File: src/rtl/falafel_lsu_if.sv
// Shared types and the bundled core/memory bus of the falafel load/store unit.
package falafel_lsu_pkg;

  localparam int DATA_W = 32;

  typedef enum logic [2:0] {
    OP_LOCK   = 3'd0,
    OP_UNLOCK = 3'd1,
    OP_LOAD   = 3'd2,
    OP_INSERT = 3'd3,
    OP_DELETE = 3'd4
  } lsu_op_e;

  typedef struct packed {
    logic [DATA_W-1:0] addr;
    logic [DATA_W-1:0] size;
    logic [DATA_W-1:0] next_addr;
  } header_data_t;

  typedef struct packed {
    logic         val;
    lsu_op_e      lsu_op;
    header_data_t header_data;
  } header_data_req_t;

  typedef struct packed {
    logic         val;
    header_data_t header_data;
  } header_data_rsp_t;

endpackage

// Core request/response plus single-port memory bus. The master view is the LSU;
// the slave view is the environment (allocator core and heap memory).
interface falafel_lsu_if;
  import falafel_lsu_pkg::*;

  header_data_req_t    req_i;
  logic                lsu_ready_o;
  header_data_rsp_t    rsp_o;
  logic                mem_req_o;
  logic                mem_gnt_i;
  logic                mem_we_o;
  logic                mem_lock_o;
  logic [DATA_W-1:0]   mem_addr_o;
  logic [DATA_W-1:0]   mem_wdata_o;
  logic                mem_rvalid_i;
  logic [DATA_W-1:0]   mem_rdata_i;

  modport master (
    input  req_i, mem_gnt_i, mem_rvalid_i, mem_rdata_i,
    output lsu_ready_o, rsp_o, mem_req_o, mem_we_o, mem_lock_o, mem_addr_o, mem_wdata_o
  );

  modport slave (
    output req_i, mem_gnt_i, mem_rvalid_i, mem_rdata_i,
    input  lsu_ready_o, rsp_o, mem_req_o, mem_we_o, mem_lock_o, mem_addr_o, mem_wdata_o
  );

endinterface

File: src/rtl/falafel_lsu.sv
// falafel_lsu: turns one allocator header/lock request at a time into word
// accesses on a single-port memory and returns a one-cycle response.
// Every output is a register written on the transition into the state that
// owns it, so nothing combinational runs from req_i to the outputs.
module falafel_lsu
  import falafel_lsu_pkg::*;
#(
  parameter logic [DATA_W-1:0] LOCK_ADDR   = '0,
  parameter int unsigned       WORD_BYTES  = DATA_W / 8,
  parameter int unsigned       RETRY_DELAY = 4
) (
  input  logic          clk_i,
  input  logic          rst_i,
  falafel_lsu_if.master bus
);

  localparam int                CNT_W    = $clog2(RETRY_DELAY + 1);
  localparam logic [DATA_W-1:0] WORD_OFS = DATA_W'(WORD_BYTES);

  typedef enum logic [3:0] {
    S_IDLE, S_RD_SIZE, S_WAIT_SIZE, S_RD_NEXT, S_WAIT_NEXT, S_WR_SIZE, S_WR_NEXT,
    S_LOCK_RD, S_LOCK_WAIT, S_LOCK_BACKOFF, S_LOCK_WR, S_UNLOCK_WR, S_RSP
  } state_e;

  state_e              state_q;
  header_data_t        hdr_q;        // header latched at acceptance
  logic [DATA_W-1:0]   size_rd_q;    // size word returned by the first LOAD read
  logic [CNT_W-1:0]    backoff_q;    // remaining idle cycles before a lock retry
  logic                lsu_ready_q;
  header_data_rsp_t    rsp_q;
  logic                mem_req_q;
  logic                mem_we_q;
  logic                mem_lock_q;
  logic [DATA_W-1:0]   mem_addr_q;
  logic [DATA_W-1:0]   mem_wdata_q;

  assign bus.lsu_ready_o = lsu_ready_q;
  assign bus.rsp_o       = rsp_q;
  assign bus.mem_req_o   = mem_req_q;
  assign bus.mem_we_o    = mem_we_q;
  assign bus.mem_lock_o  = mem_lock_q;
  assign bus.mem_addr_o  = mem_addr_q;
  assign bus.mem_wdata_o = mem_wdata_q;

  // Sequencer: state plus registered bus/response outputs for the state being entered.
  always_ff @(posedge clk_i or posedge rst_i) begin
    if (rst_i) begin
      state_q     <= S_IDLE;
      hdr_q       <= '0;
      size_rd_q   <= '0;
      backoff_q   <= '0;
      lsu_ready_q <= 1'b1;
      rsp_q       <= '0;
      mem_req_q   <= 1'b0;
      mem_we_q    <= 1'b0;
      mem_lock_q  <= 1'b0;
      mem_addr_q  <= '0;
      mem_wdata_q <= '0;
    end else begin
      case (state_q)
        S_IDLE: begin
          if (bus.req_i.val) begin
            hdr_q       <= bus.req_i.header_data;
            lsu_ready_q <= 1'b0;
            case (bus.req_i.lsu_op)
              OP_LOAD: begin
                state_q    <= S_RD_SIZE;
                mem_req_q  <= 1'b1;
                mem_we_q   <= 1'b0;
                mem_addr_q <= bus.req_i.header_data.addr;
              end
              OP_INSERT: begin
                state_q     <= S_WR_SIZE;
                mem_req_q   <= 1'b1;
                mem_we_q    <= 1'b1;
                mem_addr_q  <= bus.req_i.header_data.addr;
                mem_wdata_q <= bus.req_i.header_data.size;
              end
              OP_DELETE: begin
                // Only the link word changes: the predecessor now points past us.
                state_q     <= S_WR_NEXT;
                mem_req_q   <= 1'b1;
                mem_we_q    <= 1'b1;
                mem_addr_q  <= bus.req_i.header_data.addr + WORD_OFS;
                mem_wdata_q <= bus.req_i.header_data.next_addr;
              end
              OP_LOCK: begin
                state_q    <= S_LOCK_RD;
                mem_req_q  <= 1'b1;
                mem_we_q   <= 1'b0;
                mem_lock_q <= 1'b1;
                mem_addr_q <= LOCK_ADDR;
              end
              OP_UNLOCK: begin
                state_q     <= S_UNLOCK_WR;
                mem_req_q   <= 1'b1;
                mem_we_q    <= 1'b1;
                mem_addr_q  <= LOCK_ADDR;
                mem_wdata_q <= '0;
              end
              default: begin
                // Unknown op: answer straight away with an empty header.
                state_q           <= S_RSP;
                rsp_q.val         <= 1'b1;
                rsp_q.header_data <= '0;
              end
            endcase
          end
        end

        S_RD_SIZE: begin
          if (bus.mem_gnt_i) begin
            state_q   <= S_WAIT_SIZE;
            mem_req_q <= 1'b0;
          end
        end

        S_WAIT_SIZE: begin
          if (bus.mem_rvalid_i) begin
            state_q    <= S_RD_NEXT;
            size_rd_q  <= bus.mem_rdata_i;
            mem_req_q  <= 1'b1;
            mem_addr_q <= hdr_q.addr + WORD_OFS;
          end
        end

        S_RD_NEXT: begin
          if (bus.mem_gnt_i) begin
            state_q   <= S_WAIT_NEXT;
            mem_req_q <= 1'b0;
          end
        end

        S_WAIT_NEXT: begin
          if (bus.mem_rvalid_i) begin
            state_q                     <= S_RSP;
            rsp_q.val                   <= 1'b1;
            rsp_q.header_data.addr      <= hdr_q.addr;
            rsp_q.header_data.size      <= size_rd_q;
            rsp_q.header_data.next_addr <= bus.mem_rdata_i;
          end
        end

        S_WR_SIZE: begin
          if (bus.mem_gnt_i) begin
            state_q     <= S_WR_NEXT;
            mem_addr_q  <= hdr_q.addr + WORD_OFS;
            mem_wdata_q <= hdr_q.next_addr;
          end
        end

        S_WR_NEXT: begin
          if (bus.mem_gnt_i) begin
            state_q           <= S_RSP;
            mem_req_q         <= 1'b0;
            mem_we_q          <= 1'b0;
            rsp_q.val         <= 1'b1;
            rsp_q.header_data <= hdr_q;
          end
        end

        S_LOCK_RD: begin
          if (bus.mem_gnt_i) begin
            state_q   <= S_LOCK_WAIT;
            mem_req_q <= 1'b0;
          end
        end

        S_LOCK_WAIT: begin
          if (bus.mem_rvalid_i) begin
            if (bus.mem_rdata_i != '0) begin
              // Lock is held elsewhere: release the bus while we wait.
              state_q    <= S_LOCK_BACKOFF;
              mem_lock_q <= 1'b0;
              backoff_q  <= CNT_W'(RETRY_DELAY - 1);
            end else begin
              state_q     <= S_LOCK_WR;
              mem_req_q   <= 1'b1;
              mem_we_q    <= 1'b1;
              mem_wdata_q <= DATA_W'(1);
            end
          end
        end

        S_LOCK_BACKOFF: begin
          if (backoff_q == '0) begin
            state_q    <= S_LOCK_RD;
            mem_req_q  <= 1'b1;
            mem_we_q   <= 1'b0;
            mem_lock_q <= 1'b1;
            mem_addr_q <= LOCK_ADDR;
          end else begin
            backoff_q <= backoff_q - 1'b1;
          end
        end

        S_LOCK_WR: begin
          if (bus.mem_gnt_i) begin
            state_q           <= S_RSP;
            mem_req_q         <= 1'b0;
            mem_we_q          <= 1'b0;
            mem_lock_q        <= 1'b0;
            rsp_q.val         <= 1'b1;
            rsp_q.header_data <= '0;
          end
        end

        S_UNLOCK_WR: begin
          if (bus.mem_gnt_i) begin
            state_q           <= S_RSP;
            mem_req_q         <= 1'b0;
            mem_we_q          <= 1'b0;
            rsp_q.val         <= 1'b1;
            rsp_q.header_data <= '0;
          end
        end

        S_RSP: begin
          state_q     <= S_IDLE;
          rsp_q       <= '0;
          lsu_ready_q <= 1'b1;
        end

        default: begin
          state_q     <= S_IDLE;
          rsp_q       <= '0;
          lsu_ready_q <= 1'b1;
          mem_req_q   <= 1'b0;
          mem_we_q    <= 1'b0;
          mem_lock_q  <= 1'b0;
        end
      endcase
    end
  end

endmodule

File: src/flat_wrapper.sv
// flat-port wrapper written by rule: the top's interface ports become plain ports
module falafel_lsu_flat import falafel_lsu_pkg::*;
#(
  parameter logic [DATA_W-1:0] LOCK_ADDR   = '0,
  parameter int unsigned       WORD_BYTES  = DATA_W / 8,
  parameter int unsigned       RETRY_DELAY = 4
)
  (clk_i, rst_i, bus_req_i, bus_mem_gnt_i, bus_mem_rvalid_i, bus_mem_rdata_i, bus_lsu_ready_o, bus_rsp_o, bus_mem_req_o, bus_mem_we_o, bus_mem_lock_o, bus_mem_addr_o, bus_mem_wdata_o);
  falafel_lsu_if bus_i ();
  input  logic clk_i;
  input  logic rst_i;
  input wire logic [$bits(bus_i.req_i)-1:0] bus_req_i;
  input wire logic [$bits(bus_i.mem_gnt_i)-1:0] bus_mem_gnt_i;
  input wire logic [$bits(bus_i.mem_rvalid_i)-1:0] bus_mem_rvalid_i;
  input wire logic [$bits(bus_i.mem_rdata_i)-1:0] bus_mem_rdata_i;
  output wire logic [$bits(bus_i.lsu_ready_o)-1:0] bus_lsu_ready_o;
  output wire logic [$bits(bus_i.rsp_o)-1:0] bus_rsp_o;
  output wire logic [$bits(bus_i.mem_req_o)-1:0] bus_mem_req_o;
  output wire logic [$bits(bus_i.mem_we_o)-1:0] bus_mem_we_o;
  output wire logic [$bits(bus_i.mem_lock_o)-1:0] bus_mem_lock_o;
  output wire logic [$bits(bus_i.mem_addr_o)-1:0] bus_mem_addr_o;
  output wire logic [$bits(bus_i.mem_wdata_o)-1:0] bus_mem_wdata_o;
  assign bus_i.req_i = bus_req_i;
  assign bus_i.mem_gnt_i = bus_mem_gnt_i;
  assign bus_i.mem_rvalid_i = bus_mem_rvalid_i;
  assign bus_i.mem_rdata_i = bus_mem_rdata_i;
  assign bus_lsu_ready_o = bus_i.lsu_ready_o;
  assign bus_rsp_o = bus_i.rsp_o;
  assign bus_mem_req_o = bus_i.mem_req_o;
  assign bus_mem_we_o = bus_i.mem_we_o;
  assign bus_mem_lock_o = bus_i.mem_lock_o;
  assign bus_mem_addr_o = bus_i.mem_addr_o;
  assign bus_mem_wdata_o = bus_i.mem_wdata_o;
  falafel_lsu #(.LOCK_ADDR(LOCK_ADDR), .WORD_BYTES(WORD_BYTES), .RETRY_DELAY(RETRY_DELAY)) u_core (.clk_i(clk_i), .rst_i(rst_i), .bus(bus_i));
endmodule
File: config.mk
export PLATFORM = asap7
export DESIGN_NAME = falafel_lsu_flat
export DESIGN_NICKNAME = d
export VERILOG_FILES = /design/src/rtl/falafel_lsu_if.sv /design/src/rtl/falafel_lsu.sv /design/src/flat_wrapper.sv
export SDC_FILE = /design/constraint.sdc
export NUM_CORES = 1
export LEC_CHECK = 0
export ABC_AREA = 1
export BUFFER_PORTS_ARGS = -buffer_cell BUFx4_ASAP7_75t_R
export CAP_MARGIN = 10
export CELL_PAD_IN_SITES_DETAIL_PLACEMENT = 0
export CELL_PAD_IN_SITES_GLOBAL_PLACEMENT = 1
export CORE_MARGIN = 1
export CORE_UTILIZATION = 42
export CORNER = TC
export CTS_CLUSTER_DIAMETER = 40
export DETAILED_ROUTE_END_ITERATION = 10
export GPL_ROUTABILITY_DRIVEN = 0
export PLACE_DENSITY_LB_ADDON = 0.1
export SYNTH_ARGS = -nofsm -noshare
export SYNTH_HDL_FRONTEND = slang
export SYNTH_SLANG_ARGS = --single-unit
File: constraint.sdc
# times in ps, capacitances in fF
create_clock -name clk_i -period 1160 [get_ports clk_i]
set_input_delay 58 -clock clk_i [delete_from_list [all_inputs] [get_ports clk_i]]
set_output_delay 58 -clock clk_i [all_outputs]
set_load 2 [all_outputs]
* Yosys cells after proc, flatten, opt, wreduce, memory -nomap -nowiden
Cells that the tools add are included.
** Word-level totals
- Register bits :: 300
- Bits of input ports :: 136
- Output and inout bits :: 165
- Logic and storage cells :: 148
** Cells by class
- Add/sub/neg operators :: 3
- Equality and inequality tests :: 39
- Multiplexer cells :: 54
- Bitwise gates (word level) :: 5
- Reduce and logical (&&, ||, !) cells :: 31
** Operators by type and width (count)
- 97-bit 2-to-1 mux :: 5
- 97-bit one-hot mux with 5 select lines :: 1
- 32-bit one-hot mux with 3 select lines :: 3
- 32-bit 2-to-1 mux :: 8
- 32-bit one-hot mux with 4 select lines :: 1
- 32-bit by 3-bit adder with 32-bit output (second input constant) :: 2
- 4-bit 2-to-1 mux :: 10
- 4-bit one-hot mux with 10 select lines :: 1
- 32-bit nonzero test :: 1
- 2-bit inequality test (second input constant) :: 15
- 4-bit equality test (second input constant) :: 5
- 4-bit one-hot mux with 5 select lines :: 1
- 6-bit AND reduction :: 3
- 4-bit by 3-bit equality test with 1-bit output (second input constant) :: 4
- 1-bit 2-to-1 mux :: 14
- 7-bit AND reduction :: 2
- 7-bit OR reduction :: 2
- 11-bit OR reduction :: 1
- 2-bit by 1-bit inequality test with 1-bit output (second input constant) :: 5
- 1-bit one-hot mux with 5 select lines :: 2
- 10-bit AND reduction :: 1
- 3-bit 2-to-1 mux :: 3
- 3-bit OR reduction :: 3
- 9-bit OR reduction :: 1
- 24 further kinds :: 38

* Depth between registers and ports, before layout
Gate-level depths: netlist (run 1).
- Depth after elaboration :: 5
- Mapped depth :: 14
- Gate-level depth less buffers :: 10

* Least setup slack after synthesis (run 1)
OpenSTA, ideal clock, no wires.
- Path type :: register -> register
- Start point :: register u_core.state_q[3]
- End point :: register u_core.rsp_q (netlist bit u_core.bus.rsp_o[31])
- Library setup time :: 24.9 ps
- Data arrival time :: 387.6 ps
- Data required time :: 1135.1 ps
- Path slack :: 747.6 ps
- Stages on the path, launching flop included :: 14
- Buffers on the path :: 4
- Period minus slack after synthesis :: 412.4 ps
- Path through :: DFFASRHQNx1 -> INVx2 -> NOR2x1 -> NAND3x2 -> NAND2x2 -> NOR2x2 -> INVx3 -> OR3x1 -> BUFx3 -> OR2x2 -> BUFx3 -> BUFx6f -> BUFx6f -> OAI21x1
** Between the ends
- Word-level cells in the longest chain between the ends :: 4
- Elaborated cells on any way between the ends :: 22
- Those cells by class :: eq/ne (16); mux (1); bitwise (1); reduce/logical (4)
** Ends and longest elaborated chain
- start: declaration :: line falafel_lsu.sv:25 : state_e state_q;
- start signal: assignment :: line falafel_lsu.sv:48 : state_q <= S_IDLE;
- start signal: assignment :: line falafel_lsu.sv:67 : state_q <= S_RD_SIZE;
- start signal: assignment :: line falafel_lsu.sv:73 : state_q <= S_WR_SIZE;
- 4-bit equality test (tied with other cells) :: line falafel_lsu.sv:60 : case (state_q)
- 2-bit OR reduction (no line) or 7-bit OR reduction (tied branches)
- 2-bit by 1-bit inequality test with 1-bit output (no line) or 1-bit NOT (tied branches)
- 6-bit AND reduction (no line)
- end: declaration :: line falafel_lsu.sv:30 : header_data_rsp_t rsp_q;
Several ways; a longest one is shown, not always the timed one.
A chain may end at the register's enable or synchronous reset.

* Final worst setup path (run 1)
- Start point :: register u_core.state_q[3]
- End point :: register u_core.rsp_q (netlist bit u_core.bus.rsp_o[18])
Same word-level chain as after synthesis.

==> results of run 1 <==
-- flip-flops by register name (all words and copies together) (netlist names) --
name,count
u_core.bus.mem_req_o,1
u_core.bus.mem_addr_o,32
u_core.state_q,4
u_core.bus.rsp_o,97
u_core.backoff_q,3
u_core.hdr_q,96
u_core.bus.mem_lock_o,1
u_core.bus.mem_wdata_o,32
u_core.bus.mem_we_o,1
u_core.size_rd_q,32
u_core.bus.lsu_ready_o,1
-- per-layer routing --
metal,vias to the layer above,global-route usage,part of all wire,wire [um]
M1,7286,-,-,-
M2,11781,0.285,0.38,2850
M3,1309,0.253,0.50,3760
M4,205,0.0262,0.096,726
M5,0,0.0199,0.027,200
M6,0,0,0,0
M7,-,0,0,0
-- layout by cell type (no fill, tap or decap), types with 9 or more instances in the layout --
cell type	instances
OAI21x1	302
BUFx4	300
DFFASRHQNx1	300
TIEHIx1	300
INVx1	296
NAND2x1	226
NOR2x1	121
AO21x1	102
OA21x2	88
AND3x1	74
BUFx2	71
AOI22x1	66
OA22x2	63
AOI21x1	59
AND2x2	44
BUFx16f	16
BUFx3	16
OR3x1	14
OR4x1	12
NAND3x1	9
XOR2x2	9
-- path summary, 6_finish.rpt --
check / startpoint / end / slack [ps] / cells after the start
setup / recovery: u_core.state_q[3]$_DFFE_PP0P_ / u_core.bus.rsp_o[18]$_DFFE_PP0P_ / 291 / 10
hold / removal: bus_mem_rdata_i[19] / u_core.bus.rsp_o[19]$_DFFE_PP0P_ / 7 / 3
setup reg to reg: u_core.state_q[3]$_DFFE_PP0P_ / u_core.bus.rsp_o[18]$_DFFE_PP0P_ / 291 / 10
hold reg to reg: u_core.bus.mem_addr_o[10]$_DFFE_PP0P_ / u_core.bus.mem_addr_o[10]$_DFFE_PP0P_ / 57 / 1
max in group asynchronous: rst_i / u_core.bus.mem_wdata_o[22]$_DFFE_PP0P_ / 869 / 7
min in group asynchronous: rst_i / u_core.bus.rsp_o[34]$_DFFE_PP0P_ / 15 / 4
-- critical path, stage by stage (launching register included) --
cell and delay [ps]:
DFFASRHQNx1 88, INVx2 33, NOR2x1 33, NAND3x2 92
NAND2x2 91, NOR2x2 108, INVx3 43, OR3x1 97
OR2x2 90, BUFx6f 63, OAI21x1 33
-- cells by family after synthesis --
group | Yosys count | share of synthesized area
compound gates | 696 | 0.305
other cells | 1 | 0.000164
simple gates | 518 | 0.177
flops | 300 | 0.427
xor+xnor | 9 | 0.00542
buf+inv | 427 | 0.0856
-- area by class of cell --
type                            instances  area share
Tie cell                              300      0.0406
Sequential cell                       300       0.352
Tap cell                              231      0.0209
Multi-Input combinational cell       1223       0.402
Inverter                              304      0.0418
Timing Repair Buffer                  388       0.120
Clock inverter                          1    0.000226
Clock buffer                           32      0.0230
-- report_power, final --
part / internal (mW) / total, mW / switching [mW]
registers: 0.463 / 0.540 / 0.0765
logic: 0.408 / 1.08 / 0.673
clock network: 0.132 / 0.242 / 0.110
==> results.json, run 1 <==
{
  "outcome": "complete, no violations",
  "synth_top_cell_by_area": "DFFASRHQNx1",
  "pin_count": 301,
  "postCtsHoldBufs": 53,
  "drt_iter0_drc": 419,
  "seq_area_frac_synth": 0.427,
  "nFillCells": 3250,
  "clock_latency_ps": 89,
  "synth_seq_cells": 300,
  "dp_slack_ps": 303,
  "synth-main-ff-cell": "DFFASRHQNx1",
  "yosysMostFrequentCell": "OAI21x1",
  "worst_pin_slew_ps": 319,
  "async_flop_share": 1.00,
  "syn_inst": 1951,
  "tns_ps": 0,
  "final_core_util": 0.518,
  "rsz0062_at_grt": "false",
  "die_area_um2": 739,
  "min_path_type": "input port to flip-flop",
  "worstSetupEndpointType": "flip-flop",
  "vias_per_cell": 7.41,
  "cts.path.max_buffers": 3,
  "grt_pass1_vias": 18428,
  "powerDensity_mw_per_mm2": 5770,
  "synth_warnings": 1,
  "drc": 0,
  "core_area_um2": 624,
  "tritoncts": "built",
  "cts.sinks": 300,
  "die-height_um": 27.2,
  "crit_required_ps": 1220,
  "hold_ws_ps": 6.80,
  "path_max_fanout": 72,
  "wire_per_inst_um": 2.71,
  "postRouteWirelength_um": 7540,
  "fmax_mhz": 1150,
  "finalCritPeriodShare": 0.749,
  "num_rows": 92,
  "cap_violations": 0,
  "grt_overflow_total": 0,
  "synth_cell_types": 33,
  "hold_viol_final": 0,
  "io_buffers": 300,
  "p_total_mw": 1.86,
  "drt.antenna.violating_nets": 0,
  "synth_commonest_cells": "OAI21x1 (302), DFFASRHQNx1 (300), INVx1 (298)",
  "die_w_um": 27.2,
  "grtUsageTotal": 0.120,
  "cts_resized": 0,
  "fin_ws_ps": 291,
  "htreeDepth": 1,
  "clockRootBuffer": "BUFx8",
  "fin_skew_ps": 8.03,
  "yosysTopAreaCellShare": 0.427,
  "grt_pass1_wl_um": 11100,
  "critical_path_class": "flip-flop to flip-flop",
  "syn_area_um2": 266,
  "slew_violations": 0,
  "total_leakage_power_nw": 233,
  "drive_gt1_frac": 0.252,
  "cts_setup_buffers": 0,
  "synth.area.top_cells": "DFFASRHQNx1 (43%), OAI21x1 (13%), NAND2x1 (7.4%)",
  "start_kind": "flip-flop",
  "vias": 20581,
  "nets": 2672,
  "initial_core_util": 0.427,
  "cp.arrival_ps": 928,
  "syn_area_per_cell_um2": 0.136,
  "multiInputGateArea_um2": 130,
  "cts_made_buffers": 19,
  "post-route-min-period_ps": 869,
  "final-seq-area_um2": 114,
  "cts.clk_slew.worst_paths_ps": 16,
  "syn_to_final_growth_pct": 21.3,
  "finalNonFillerCells": 2779,
  "design_area_um2": 323,
  "slew_headroom": 0.00281,
  "grt_max_degree": 141,
  "setup_viol": 0,
  "dpl-instance-area_um2": 309,
  "drt_first_pass_iters": 4,
  "dpl.hpwl_um": 5340,
  "ir_drop_mv": 3.44,
  "dp_cells": 2678,
  "diodes": 0
}
No activity file was read; power rests on OpenSTA's default activity.
==> run 2: changes to the inputs <==
==> constraint.sdc (replaced) <==
# times in ps, capacitances in fF
create_clock -name clk_i -period 770 [get_ports clk_i]
set_input_delay 38.5 -clock clk_i [delete_from_list [all_inputs] [get_ports clk_i]]
set_output_delay 38.5 -clock clk_i [all_outputs]
set_load 2 [all_outputs]
==> results.json, run 2 (synthesis gave the netlist of run 1 again) <==
{
  "dpl.hpwl_um": 5330,
  "grt_overflow_total": 0,
  "drc": 0,
  "cts_made_buffers": 19,
  "grt_pass1_wl_um": 11500,
  "clock_latency_ps": 95,
  "crit_required_ps": 834,
  "setup_viol": 0,
  "finalCritPeriodShare": 0.747,
  "min_path_type": "input port to flip-flop",
  "multiInputGateArea_um2": 130,
  "pin_count": 301,
  "cp.arrival_ps": 639,
  "diodes": 0,
  "path_cells": "INVx2 -> NOR2x1 -> NAND3x2 -> NAND2x2 -> NOR2x2 -> INVx3 -> OR3x1 -> OR2x2 -> BUFx6f -> OAI21x1",
  "grtUsageTotal": 0.125,
  "tritoncts": "built",
  "clockRootBuffer": "BUFx8",
  "cts.clk_slew.worst_paths_ps": 25,
  "die_w_um": 27.2,
  "die_area_um2": 739,
  "htreeDepth": 1,
  "num_rows": 92,
  "drt_first_pass_iters": 6,
  "path_max_fanout": 38,
  "cts.sinks": 300,
  "fmax_mhz": 1740,
  "nets": 2791,
  "total_leakage_power_nw": 240,
  "slew_violations": 0,
  "tns_ps": 0,
  "slew_headroom": 0.101,
  "vias_per_cell": 7.28,
  "final_common_cell": "OAI21x1",
  "drt.antenna.violating_nets": 0,
  "fin_skew_ps": 12.8,
  "syn_to_final_growth_pct": 24.4,
  "final_cell_mix": "OAI21x1 (302), BUFx4 (300), DFFASRHQNx1 (300), TIEHIx1 (300), INVx1 (296)",
  "initial_core_util": 0.427,
  "drive_gt1_frac": 0.285,
  "critical_path_class": "flip-flop to flip-flop",
  "hold_viol_final": 0,
  "rsz0062_at_grt": "false",
  "worstSetupEndpointType": "flip-flop",
  "cts.path.max_buffers": 3,
  "cap_violations": 0,
  "start_kind": "flip-flop",
  "powerDensity_mw_per_mm2": 8490,
  "core_area_um2": 624,
  "post-route-min-period_ps": 575,
  "slowest_stage": "NAND3x2",
  "slowest_delay_ps": 96,
  "nFillCells": 3364,
  "outcome": "complete, no violations",
  "final-seq-area_um2": 114,
  "critPathBufInv": 3,
  "largest_reg_flops": 97,
  "worst_pin_slew_ps": 288,
  "cp_top_family": "simple AND/OR/NAND/NOR gates",
  "postRouteWirelength_um": 7830,
  "io_buffers": 300,
  "grt_pass1_vias": 19061,
  "vias": 21094,
  "wire_per_inst_um": 2.70,
  "grt_max_degree": 122,
  "hold_ws_ps": 0.388,
  "drt_iter0_drc": 390,
  "ir_drop_mv": 9.36,
  "die-height_um": 27.2
}
==> run 2: changes by cell type in the layout (fill, tap and decap cells not counted), moves of 2 or more <==
cell	previous run	this run
INVx3	2	4
INVx5	0	2
BUFx24	3	0
INVx4	0	2
BUFx2	71	185
BUFx6f	3	5
==> run 2: power by group <==
group          total (mW)  switching [mW]  internal, mW
clock               0.365           0.181         0.184
combinational        1.63            1.03         0.607
sequential          0.815           0.117         0.698
==> run 2: per-layer routing <==
layer | routed length, um | up-vias | global-route usage
M1 | - | 7525 | -
M2 | 3000 | 11953 | 0.303
M3 | 3860 | 1405 | 0.260
M4 | 733 | 207 | 0.0245
M5 | 237 | 2 | 0.0210
M6 | 0 | 2 | 0
M7 | 1 | - | 0
==> run 2: timing repair <==
action | CTS | global route
gates resized for setup | 0 | 0
hold endpoints to repair | 293 | 2
hold buffers | 182 | 2
setup buffers | 0 | 0
==> run 2: tightest hold or removal path, stage by stage <==
cell	delay, ps
BUFx2	15
BUFx4	26
AND3x1	16
AO21x1	17
==> run 2: final timing paths <==
| check | slack [ps] | cells after the start | start | endpoint |
|---|---|---|---|---|
| min in group asynchronous | 6 | 4 | rst_i | u_core.bus.rsp_o[34]$_DFFE_PP0P_ |
| worst min register to register | 58 | 2 | u_core.hdr_q[30]$_DFFE_PP0P_ | u_core.bus.mem_wdata_o[30]$_DFFE_PP0P_ |
| max in group asynchronous | 513 | 5 | rst_i | u_core.bus.lsu_ready_o$_DFFE_PP1P_ |
| worst max register to register | 195 | 10 | u_core.state_q[3]$_DFFE_PP0P_ | u_core.bus.rsp_o[38]$_DFFE_PP0P_ |
| worst min-delay path | 0.4 | 4 | bus_req_i[3] | u_core.hdr_q[3]$_DFFE_PP0P_ |
| worst max-delay path | 195 | 10 | u_core.state_q[3]$_DFFE_PP0P_ | u_core.bus.rsp_o[38]$_DFFE_PP0P_ |
==> run 2: final cells by class <==
cell class / count / share of cell area
clock buffer: 24 / 0.0196
multi-input combinational: 1223 / 0.392
tap: 231 / 0.0203
sequential: 300 / 0.343
inverter: 304 / 0.0408
tie: 300 / 0.0396
timing repair buffer: 507 / 0.141
clock inverter: 10 / 0.00365
==> run 2: per-stage QoR <==
stage	worst slack [ps]	std cells	cell area [um2]	total power, mW	util
3_5_place_dp	209	2681	310	2.44	0.497
6_report	195	2899	331	2.81	0.531
5_1_grt	178	2899	331	2.91	0.531
4_1_cts	210	2897	331	2.82	0.531
2_1_floorplan	161	2250	279	2.12	-
3_3_place_gp	217	2681	310	2.43	0.497
==> run 3: changes to the inputs <==
--- a/config.mk
+++ b/config.mk
@@ -5,13 +5,13 @@
 export SDC_FILE = /design/constraint.sdc
 export NUM_CORES = 1
 export LEC_CHECK = 0
-export ABC_AREA = 1
+export ABC_AREA = 0
 export BUFFER_PORTS_ARGS = -buffer_cell BUFx4_ASAP7_75t_R
 export CAP_MARGIN = 10
 export CELL_PAD_IN_SITES_DETAIL_PLACEMENT = 0
 export CELL_PAD_IN_SITES_GLOBAL_PLACEMENT = 1
 export CORE_MARGIN = 1
-export CORE_UTILIZATION = 42
+export CORE_UTILIZATION = 47
 export CORNER = TC
 export CTS_CLUSTER_DIAMETER = 40
 export DETAILED_ROUTE_END_ITERATION = 10
==> constraint.sdc (replaced) <==
# times in ps, capacitances in fF
create_clock -name clk_i -period 578 [get_ports clk_i]
set_input_delay 28.9 -clock clk_i [delete_from_list [all_inputs] [get_ports clk_i]]
set_output_delay 28.9 -clock clk_i [all_outputs]
set_load 2 [all_outputs]
==> results.json, run 3 <==
{
  "min_path_type": "input port to flip-flop",
  "cts.path.max_buffers": 3,
  "drt.antenna.violating_nets": 0,
  "clockRootBuffer": "BUFx8",
  "core_area_um2": 530,
  "grt_overflow_total": 0,
  "r2r_start": "u_core.state_q[3]$_DFFE_PP0P_",
  "tritoncts": "built",
  "clock_latency_ps": 90,
  "synth-main-ff-cell": "DFFASRHQNx1",
  "post-route-min-period_ps": 494,
  "synth_warnings": 1,
  "ff2ff_path_depth": 7,
  "hold_viol_final": 0,
  "synth_top_cell_by_area": "DFFASRHQNx1",
  "powerDensity_mw_per_mm2": 12000,
  "design_area_um2": 320,
  "slew_headroom": 0.0479,
  "pin_count": 301,
  "nets": 2704,
  "path_max_fanout": 39,
  "postRouteWirelength_um": 7380,
  "reg2reg_to": "u_core.state_q[2]$_DFFE_PP0P_",
  "htreeDepth": 1,
  "reg2reg_setup_slack_ps": 84,
  "grt_pass1_wl_um": 11100,
  "cp_common_cell": "OAI21x1",
  "cts.sinks": 300,
  "fmax_mhz": 2020,
  "slowest_stage": "DFFASRHQNx1",
  "path_cells": "INVx1 -> AND3x1 -> AOI22x1 -> BUFx3 -> NAND3x1 -> OAI21x1 -> OAI21x1",
  "ir_drop_mv": 7.57,
  "cts_made_buffers": 18,
  "num_rows": 85,
  "grt_pass1_vias": 18901,
  "syn_area_um2": 252,
  "synth.area.top_cells": "DFFASRHQNx1 (45%), OA21x2 (6.6%), AO21x1 (6.0%)",
  "setup_viol": 0,
  "cp.arrival_ps": 563,
  "syn_to_final_growth_pct": 26.8,
  "critPathBufInv": 2,
  "outcome": "complete, no violations",
  "worst_pin_slew_ps": 305,
  "synth_cell_types": 39,
  "die_w_um": 25.2,
  "cts.clk_slew.worst_paths_ps": 17,
  "vias_per_cell": 7.69,
  "initial_core_util": 0.475,
  "async_flop_share": 1.00,
  "dpl.hpwl_um": 4860,
  "yosysMostFrequentCell": "DFFASRHQNx1",
  "rsz0062_at_grt": "false",
  "wire_per_inst_um": 2.69,
  "syn_area_per_cell_um2": 0.141,
  "synth_seq_cells": 300,
  "vias": 21129,
  "worstSetupEndpointType": "flip-flop",
  "whs_endpoint": "u_core.hdr_q[40]$_DFFE_PP0P_",
  "cts_setup_buffers": 0,
  "nFillCells": 2909,
  "die_area_um2": 633,
  "largest_reg_flops": 97,
  "drt_first_pass_iters": 4,
  "die-height_um": 25.2,
  "final_cell_mix": "BUFx4 (300), DFFASRHQNx1 (300), TIEHIx1 (300), BUFx2 (281), INVx1 (224)",
  "drt_iter0_drc": 509,
  "seq_area_frac_synth": 0.451,
  "hold_ws_ps": 3.53,
  "grtUsageTotal": 0.137,
  "diodes": 0,
  "slowest_delay_ps": 110,
  "slew_violations": 0,
  "io_buffers": 300,
  "dp_cells": 2440,
  "drc": 0,
  "fin_skew_ps": 8.49,
  "cp_top_family": "buffers and inverters",
  "critical_path_class": "flip-flop to flip-flop",
  "drive_gt1_frac": 0.371,
  "tns_ps": 0,
  "crit_required_ps": 647,
  "synth_commonest_cells": "DFFASRHQNx1 (300), INVx1 (226), AO21x1 (173)",
  "start_kind": "flip-flop",
  "yosysTopAreaCellShare": 0.451,
  "finalCritPeriodShare": 0.855,
  "cap_violations": 0,
  "grt_max_degree": 97,
  "dpl-instance-area_um2": 292,
  "hold_path_depth": 5,
  "syn_inst": 1791,
  "finalNonFillerCells": 2748,
  "total_leakage_power_nw": 234,
  "holdCritStartpoint": "bus_req_i[40]"
}
==> run 3: worst min-delay path: stages <==
cell	delay, ps
BUFx2	15
BUFx4	25
BUFx2	19
NOR2x1	10
AOI21x1	8
==> run 3: timing repair <==
action / CTS / global route
hold buffers: 272 / 6
gates resized for setup: 0 / 0
endpoints found under the hold margin: 205 / 6
==> run 3: cell families after synthesis <==
group,after synthesis,share of synthesized area
flops,300,0.451
other cells,1,0.000173
compound gates,598,0.270
simple gates,499,0.181
xor+xnor,21,0.0134
buf+inv,372,0.0838
==> run 3: cell type report <==
cell class / instances / area (um2) / area share
tie cells: 300 / 13.1 / 0.0410
clock buffers: 28 / 6.93 / 0.0217
inverters: 226 / 10.0 / 0.0313
clock inverters: 2 / 0.146 / 0.000456
flip-flops and latches: 300 / 114 / 0.356
well taps: 170 / 4.96 / 0.0155
repair buffers: 604 / 53.6 / 0.168
multi-input cells: 1118 / 117 / 0.367
==> run 3: routing by layer <==
layer  wire length (um)  GRT usage  vias up
M1                    -          -     7431
M2                 2570      0.316    11836
M3                 3710      0.288     1634
M4                  861     0.0351      228
M5                  234     0.0288        0
M6                    0          0        0
M7                    0          0        -
==> run 3: worst max path at each step <==
| stage | cells after the start | slack (ps) | end | start |
|---|---|---|---|---|
| floorplan | 1 | 167 | u_core.bus.lsu_ready_o$_DFFE_PP1P_ | rst_i |
| global route | 7 | 77 | u_core.bus.mem_wdata_o[2]$_DFFE_PP0P_ | u_core.state_q[2]$_DFFE_PP0P_ |
| finish | 7 | 84 | u_core.state_q[2]$_DFFE_PP0P_ | u_core.state_q[3]$_DFFE_PP0P_ |
| global placement | 7 | 104 | u_core.bus.mem_wdata_o[22]$_DFFE_PP0P_ | u_core.state_q[2]$_DFFE_PP0P_ |
| CTS | 7 | 95 | u_core.bus.mem_wdata_o[24]$_DFFE_PP0P_ | u_core.state_q[2]$_DFFE_PP0P_ |
| detailed placement | 7 | 96 | u_core.bus.mem_wdata_o[23]$_DFFE_PP0P_ | u_core.state_q[2]$_DFFE_PP0P_ |
==> run 3: metrics by stage <==
stage | power [mW] | setup slack, ps | utilization
floorplan | 2.86 | 167 | -
global placement | 3.33 | 104 | 0.551
detailed placement | 3.35 | 95.5 | 0.551
CTS | 3.84 | 95.1 | 0.602
global route | 3.97 | 76.8 | 0.603
finish | 3.85 | 84.0 | 0.603
==> run 3: power breakdown <==
group,internal (mW),switching (mW),total (mW)
Clock,0.248,0.219,0.467
Combinational,1.02,1.12,2.14
Sequential,1.04,0.203,1.24
Total,2.31,1.54,3.85
